File: config.mk
export PLATFORM = asap7
export DESIGN_NAME = muldiv_sequencer
export DESIGN_NICKNAME = d
export VERILOG_FILES = /design/src/rtl/muldiv_sequencer.sv
export SDC_FILE = /design/constraint.sdc
export NUM_CORES = 1
export LEC_CHECK = 0
export BUFFER_PORTS_ARGS = -buffer_cell BUFx3_ASAP7_75t_R
export CELL_PAD_IN_SITES_DETAIL_PLACEMENT = 0
export CELL_PAD_IN_SITES_GLOBAL_PLACEMENT = 1
export CORE_ASPECT_RATIO = 1.4
export CORE_MARGIN = 1.2
export CORE_UTILIZATION = 50
export CORNER = TC
export CTS_BUF_LIST = BUFx8_ASAP7_75t_R
export DETAILED_ROUTE_END_ITERATION = 12
export PLACE_DENSITY_LB_ADDON = 0.1
export SYNTH_ARGS = -nofsm -noshare
export SYNTH_HDL_FRONTEND = slang
export SYNTH_SLANG_ARGS = --single-unit
File: constraint.sdc
# times in ps, capacitances in fF
create_clock -name clk -period 690 [get_ports clk]
set_clock_uncertainty 5 [all_clocks]
set_input_delay 103.5 -clock clk [delete_from_list [all_inputs] [get_ports clk]]
set_output_delay 103.5 -clock clk [all_outputs]
set_load 0.5 [all_outputs]
File: src/rtl/muldiv_sequencer.sv
// muldiv_sequencer: iterative mult/div unit and HI/LO owner beside the EX-stage ALU.
// Optional MULDIV_EARLY_OUT_EN: multiplies leave RUN once the multiplier is exhausted.
module muldiv_sequencer #(
    parameter int DATA_W = 32
) (
    input  logic              clk,
    input  logic              rst_n,
    input  logic              start,
    input  logic [1:0]        op,
    input  logic [DATA_W-1:0] src_a,
    input  logic [DATA_W-1:0] src_b,
    input  logic [1:0]        hilo_we,
    input  logic              rd_req,
    input  logic              flush,
    output logic              busy,
    output logic              stall_req,
    output logic              done,
    output logic              div_by_zero,
    output logic [DATA_W-1:0] hi,
    output logic [DATA_W-1:0] lo
);
    localparam int W = DATA_W;

    localparam logic [1:0] S_IDLE = 2'd0;
    localparam logic [1:0] S_PREP = 2'd1;
    localparam logic [1:0] S_RUN  = 2'd2;
    localparam logic [1:0] S_FIX  = 2'd3;

    logic [1:0]     state;
    logic [1:0]     op_q;
    logic [W-1:0]   a_mag;
    logic [W-1:0]   b_mag;
    logic [W-1:0]   a_raw;
    logic [W-1:0]   acc_hi;
    logic [W-1:0]   acc_lo;
    logic           p_neg;
    logic           r_neg;
    logic           dbz_q;
    logic [4:0]     cnt;

    logic           is_div;
    logic           in_signed;
    logic           a_neg;
    logic           b_neg;
    logic [W-1:0]   a_abs;
    logic [W-1:0]   b_abs;
    logic [W-1:0]   mul_y;
    logic [W:0]     add_x;
    logic [W:0]     add_y;
    logic [W+1:0]   add_res;
    logic           fits;
    logic           run_last;
    logic [W-1:0]   hi_nxt;
    logic [W-1:0]   lo_nxt;
    logic [2*W-1:0] prod;
    logic [2*W-1:0] prod_fix;
    logic [W-1:0]   quo_fix;
    logic [W-1:0]   rem_fix;
`ifdef MULDIV_EARLY_OUT_EN
    logic [W-1:0]   mrem;
    logic [5:0]     shamt;
`endif

    assign is_div    = op_q[1];
    assign busy      = state != S_IDLE;
    assign stall_req = busy & (start | rd_req | (hilo_we != 2'b00));

    always_comb begin : operand_prep
        in_signed = ~op[0];
        a_neg     = in_signed & src_a[W-1];
        b_neg     = in_signed & src_b[W-1];
        a_abs     = a_neg ? -src_a : src_a;
        b_abs     = b_neg ? -src_b : src_b;
    end

    // One adder: add for shift-add multiply, subtract for restoring divide.
    always_comb begin : shared_adder
        mul_y   = acc_lo[0] ? a_mag : '0;
        add_x   = is_div ? {acc_hi, acc_lo[W-1]} : {1'b0, acc_hi};
        add_y   = is_div ? {1'b0, b_mag} : {1'b0, mul_y};
        add_res = {1'b0, add_x}
                + {1'b0, add_y ^ {(W+1){is_div}}}
                + {{(W+1){1'b0}}, is_div};
        fits    = add_res[W+1];
        if (is_div) begin
            hi_nxt = fits ? add_res[W-1:0] : add_x[W-1:0];
            lo_nxt = {acc_lo[W-2:0], fits};
        end else begin
            hi_nxt = add_res[W:1];
            lo_nxt = {add_res[0], acc_lo[W-1:1]};
        end
    end

    always_comb begin : run_exit
        run_last = cnt == 5'd31;
`ifdef MULDIV_EARLY_OUT_EN
        if (!is_div && mrem[W-1:1] == '0) begin
            run_last = 1'b1;
        end
`endif
    end

    // cnt holds the iteration count mod 32; an early exit leaves the
    // product partly shifted, so realign it before sign correction.
    always_comb begin : sign_fix
`ifdef MULDIV_EARLY_OUT_EN
        shamt = (cnt == 5'd0) ? 6'd0 : 6'd32 - {1'b0, cnt};
        prod  = {acc_hi, acc_lo} >> shamt;
`else
        prod  = {acc_hi, acc_lo};
`endif
        prod_fix = p_neg ? -prod : prod;
        quo_fix  = p_neg ? -acc_lo : acc_lo;
        rem_fix  = r_neg ? -acc_hi : acc_hi;
    end

    always_ff @(posedge clk or negedge rst_n) begin
        if (!rst_n) begin
            state       <= S_IDLE;
            op_q        <= 2'b00;
            a_mag       <= '0;
            b_mag       <= '0;
            a_raw       <= '0;
            acc_hi      <= '0;
            acc_lo      <= '0;
            p_neg       <= 1'b0;
            r_neg       <= 1'b0;
            dbz_q       <= 1'b0;
            cnt         <= 5'd0;
            done        <= 1'b0;
            div_by_zero <= 1'b0;
            hi          <= '0;
            lo          <= '0;
`ifdef MULDIV_EARLY_OUT_EN
            mrem        <= '0;
`endif
        end else begin
            done        <= 1'b0;
            div_by_zero <= 1'b0;
            unique case (state)
                S_IDLE: begin
                    if (hilo_we[1]) hi <= src_a;
                    if (hilo_we[0]) lo <= src_a;
                    if (start && !flush) begin
                        op_q  <= op;
                        a_mag <= a_abs;
                        b_mag <= b_abs;
                        a_raw <= src_a;
                        p_neg <= a_neg ^ b_neg;
                        r_neg <= a_neg;
                        dbz_q <= op[1] & (src_b == '0);
                        state <= S_PREP;
                    end
                end
                S_PREP: begin
                    if (flush) begin
                        state <= S_IDLE;
                    end else begin
                        acc_hi <= '0;
                        acc_lo <= is_div ? a_mag : b_mag;
                        cnt    <= 5'd0;
`ifdef MULDIV_EARLY_OUT_EN
                        mrem   <= b_mag;
`endif
                        state  <= S_RUN;
                    end
                end
                S_RUN: begin
                    if (flush) begin
                        state <= S_IDLE;
                    end else begin
                        acc_hi <= hi_nxt;
                        acc_lo <= lo_nxt;
                        cnt    <= cnt + 5'd1;
`ifdef MULDIV_EARLY_OUT_EN
                        mrem   <= mrem >> 1;
`endif
                        if (run_last) state <= S_FIX;
                    end
                end
                S_FIX: begin
                    if (flush) begin
                        state <= S_IDLE;
                    end else begin
                        if (is_div && dbz_q) begin
                            hi <= a_raw;
                            lo <= '1;
                        end else if (is_div) begin
                            hi <= rem_fix;
                            lo <= quo_fix;
                        end else begin
                            hi <= prod_fix[2*W-1:W];
                            lo <= prod_fix[W-1:0];
                        end
                        done        <= 1'b1;
                        div_by_zero <= is_div & dbz_q;
                        state       <= S_IDLE;
                    end
                end
                default: state <= S_IDLE;
            endcase
        end
    end

endmodule

# After elaboration in Yosys (flattened, before gate mapping)
# Index checks and enable logic that the tools add are counted.
# classes
add_sub_neg	8
multipliers	0
n_div	0
n_lt_le_gt_ge	0
eq_ne	11
shift	0
mux	40
bitwise_logic	10
reduce_logical	14
# op_table
op	n
$mux 32	22
$pmux 32 s2	4
$neg 32->32	4
$mux 64	1
$neg 64->64	1
$add 33x33->34	1
$add 34x1->34	1
$mux 33	1
$xor 32x33->33	1
$logic_not 32->1	1
$ne 2x2->1 const B	6
$mux 5	2
$pmux 5 s2	1
$reduce_and 3->1	3
$mux 2	4
$pmux 2 s4	1
$reduce_bool 2->1	4
$add 5x1->5 const B	1
$and 1x1->1	5
$eq 5x5->1 const B	1
$eq 2x2->1 const B	2
$mux 1	4
$reduce_and 2->1	2
$ne 3x3->1 const B	1
7 further kinds	9
# totals
register_bits	238
latch_bits	0
mem_bits_rw	0
rom_bits	0
input_bits	73
out_inout_bits	68
word_cells	98
memories	0

# Logic depth before layout (Yosys ltp)
# depth
word_depth	9
ltp_mapped	16
depth_no_buf	14

# Worst setup path after synthesis
# No wires, ideal clock.
# synth_timing
path_type	input to register
startpoint	input port src_b[4]
endpoint	register dbz_q
setup_ps	28.4
arrival_ps	594.1
t_required_ps	656.6
setup_slack_ps	62.6
cell_stages	11
n_path_buf	0
cell_sequence	OR5x1 > OR4x1 > OR5x1 > OR3x1 > OR5x1 > OR3x1 > OR3x1 > OR3x1 > OR3x1 > OR5x1 > OAI21x1
# synth_via
elab_chain_cells	2
# synth_rtl
item	line	rtl
start, declared	11	input logic [DATA_W-1:0] src_b,
$logic_not 32->1	151	dbz_q <= op[1] & (src_b == '0);
$and 1x1->1	151	
end signal, assigned	151	
end, declared	38	logic dbz_q;
# No other way between the ends.
# A chain may end at the register's enable or synchronous reset.

# Worst setup path after layout
# layout_timing
startpoint	register op_q[1]
endpoint	register acc_hi[15]
# layout_via
elab_chain_cells	8
elab_cells_between_ends	9
cone_classes	add/sub (2); mux (6); bitwise (1)
# layout_rtl
item	line	rtl
start, declared	30	logic [1:0] op_q;
start signal, assigned	145	op_q <= op;
$mux 32	80	add_y = is_div ? {1'b0, b_mag} : {1'b0, mul_y};
$xor 32x33->33	82	+ {1'b0, add_y ^ {(W+1){is_div}}}
$add 33x33->34	82	
$add 34x1->34	83	+ {{(W+1){1'b0}}, is_div};
$mux 32	86	hi_nxt = fits ? add_res[W-1:0] : add_x[W-1:0];
$mux 32 *	85	if (is_div) begin
$mux 32 *	169	if (flush) begin
$pmux 32 s2 *	140	unique case (state)
end signal, assigned	172	acc_hi <= hi_nxt;
end, declared	34	logic [W-1:0] acc_hi;
# Every way passes the cells marked *; elsewhere a longest branch is shown, timed or not. The select of a mux whose other input is x is not followed.

==> qor.yml <==
core_area_sq_um: 577
p_leak_nw: 237
cts.sinks: 236
cts_tree: "built"
synth_seq_cells: 236
crit_type: "flop to flop"
cap_viol_max_count: 0
slowest_delay_ps: 79
via_count: 23600
cpMostUsedCell: "OA211x2"
finalSetupViolations: 0
switching_share_pct: 42.0
clkTransAtPathRegs_ps: 15
worst_slack_ps: 54.8
routed_wirelength_mm: 8.58
syn_inst: 2292
cp_cell_sequence: "BUFx10 > OA211x2 > AO21x1 > OR3x1 > OA21x2 > OA22x2 > OA221x2 > OA211x2 > BUFx3 > NOR2x1 > XNOR2x2 > AO222x2"
p_seq_share_pct: 29.3
drt_iter0_drc: 725
min_path_type: "input port to async pin"
gr-total-overflow: 0
combinationalPowerShare_pct: 57.1
final_antenna_net_count: 0
worstPathMaxFanout: 105
cp.arrival_ps: 708
fin_nets: 2622
ys.flop_type: "DFFASRHQNx1"
fin_crit_sh_pct: 92.1
cts_buffer_depth: 3
critPathBufInv: 2
grt_pass1_wl_mm: 12.4
post_cts_resized: 0
port_buffers: 140
grt_max_degree: 123
postCtsSetupBuffers: 0
insertion_delay_ps: 88
cts-root-buf: "BUFx8"
critPathTopFamily: "compound AO/OA/AOI/OAI gates"
grt_pass1_vias: 20400
hold_buffers: 0
endpoint_kind: "flop"
synth_cell_types: 39
drt_pass1_iterations: 4
start_kind: "flop"
routabilityCongestion: 0.614
ys_async_sr_fraction_pct: 100
die_area_sq_um: 708
final_max_slew_viol_count: 0
die_x_um: 22.8
die_h_um: 31.0
synth_warnings: 1
switching_power_w: 0.000988
p_int_w: 0.00137
route.detailed.drc: 0
tightest_slew_ps: 268
wl_per_cell_um: 3.09
slew_headroom_pct: 16.4
power.total_w: 0.00235
critPathRequiredTime_ps: 763
vdd_ir_drop_max_v: 0.00228
htree_levels: 1
nFillCells: 3269
synthesis.area_sq_um: 292
synthToLayoutAreaGrowth_pct: 8.89
fin_crit_ps: 635
fmaxAchievable_ghz: 1.57
slowest_stage: "OA211x2"
clockPowerShare_pct: 13.6
rsz0062_at_grt: "no"
drive_gt1_share_pct: 35.7
ys_seq_area_share_pct: 30.6
status: "complete, no violations"
diodes: 0
avgSynthCellArea_sq_um: 0.128
cts_buffers: 29
avgViaCountPerCell: 8.50
boundaryPins: 141
hold_viol: 0
p_per_area_nw_per_um2: 7400
row_count: 105
tns_ps: 0
hpwlAfterDp_mm: 6.61
grt.total_usage_pct: 14.0
initial_utilization_pct: 50.7
pre_cts_ws_ps: 40.8
==> through the flow <==
step                util (%)  cell area [sq um]  hold slack, ps  cells
floorplan                  -                303            49.8   2527
global placement        53.9                311            52.1   2726
detailed placement      53.9                311            53.5   2726
CTS                     55.1                318            20.6   2772
global route            55.2                318            18.1   2773
finish                  55.2                318            19.0   2773
==> final cells by class <==
cell class / instances / area, sq um / area share, %
clock inverter: 12 / 0.671 / 0.211
clock buffer: 34 / 5.95 / 1.87
sequential: 236 / 89.5 / 28.1
multi-input combinational: 1725 / 183 / 57.6
inverter: 151 / 6.66 / 2.09
timing repair buffer: 169 / 16.0 / 5.01
tap: 210 / 6.12 / 1.92
tie: 236 / 10.3 / 3.24
==> registers in the layout, indices dropped and copies added, names as in the netlist <==
| signal | flops |
|---|---|
| acc_hi | 32 |
| lo | 32 |
| hi | 32 |
| state | 2 |
| r_neg | 1 |
| p_neg | 1 |
| op_q | 1 |
| acc_lo | 32 |
| a_mag | 32 |
| div_by_zero | 1 |
| done | 1 |
| a_raw | 31 |
| b_mag | 32 |
| dbz_q | 1 |
| cnt | 5 |
==> cells in the final DEF, fill, tap and decap left out, drive strengths merged, types with 13 or more instances in the layout <==
master       n
AO21       250
DFFASRHQN  236
TIEHI      236
BUF        203
NAND2      170
OA21       169
INV        163
OA211      151
OR3        134
XNOR2      111
OR2        100
AND3        96
NOR2        93
AND2        82
OAI21       71
XOR2        56
AND4        33
AO221       33
AOI21       31
MAJ         16
AO32        14
AOI211      14
OAI22       14
OR4         13
==> Yosys cell counts, types with 82 or more instances <==
| cell type | count | area [sq um] |
|---|---|---|
| NOR2x1 | 93 | 8.14 |
| NAND2x1 | 170 | 14.9 |
| DFFASRHQNx1 | 236 | 89.5 |
| OR3x1 | 134 | 11.7 |
| AO21x1 | 250 | 21.9 |
| AND3x1 | 96 | 8.40 |
| INVx1 | 151 | 6.60 |
| XNOR2x2 | 111 | 17.8 |
| BUFx2 | 179 | 13.0 |
| AND2x2 | 82 | 7.17 |
| OA211x2 | 151 | 17.6 |
| OR2x2 | 100 | 8.75 |
| OA21x2 | 169 | 17.2 |
==> worst register-to-register path, stage delays in order, from the launching register on <==
cell and delay, ps:
DFFASRHQNx1 74, BUFx10 48, OA211x2 118, AO21x1 32
OR3x1 32, OA21x2 21, OA22x2 37, OA221x2 44
OA211x2 55, BUFx3 62, NOR2x1 23, XNOR2x2 36
AO222x2 39
==> power by group through the flow <==
stage | logic [W] | registers (W) | clock network (W)
final | 0.00134 | 0.000689 | 0.000320
after floorplan | 0.00120 | 0.000591 | 0
after CTS | 0.00133 | 0.000684 | 0.000322
after detailed placement | 0.00133 | 0.000691 | 0
after global routing | 0.00139 | 0.000695 | 0.000336
after global placement | 0.00132 | 0.000688 | 0
==> per-layer routing <==
layer / wire length, um / global-route usage [%] / share of wire, %
M2: 3020 / 30.6 / 35
M3: 4580 / 31.7 / 53
M4: 721 / 2.07 / 8.4
M5: 261 / 2.85 / 3.0
M6: 0 / 0 / 0
M7: 0 / 0 / 0
==> path summary, 6_finish.rpt <==
kind                            startpoint          to  slack (ps)  cells past startpoint
max in group asynchronous            rst_n  acc_hi[30]         451                      3
min in group clk                 src_a[11]   a_mag[11]          34                      3
worst min register to register      lo[19]      lo[19]          53                      1
worst max register to register     op_q[1]  acc_hi[15]          55                     12
worst min-delay path                 rst_n      lo[20]          19                      1
worst max-delay path               op_q[1]  acc_hi[15]          55                     12
==> kinds of logic after synthesis <==
| group | after synthesis | synth area share [%] |
|---|---|---|
| buf+inv | 330 | 6.72 |
| simple gates | 760 | 23.6 |
| other cells | 1 | 0.0150 |
| flops | 236 | 30.6 |
| compound gates | 781 | 29.1 |
| xor+xnor | 167 | 9.16 |
| fa+ha+maj | 17 | 0.788 |
No activity file was read; power rests on OpenSTA's default activity.
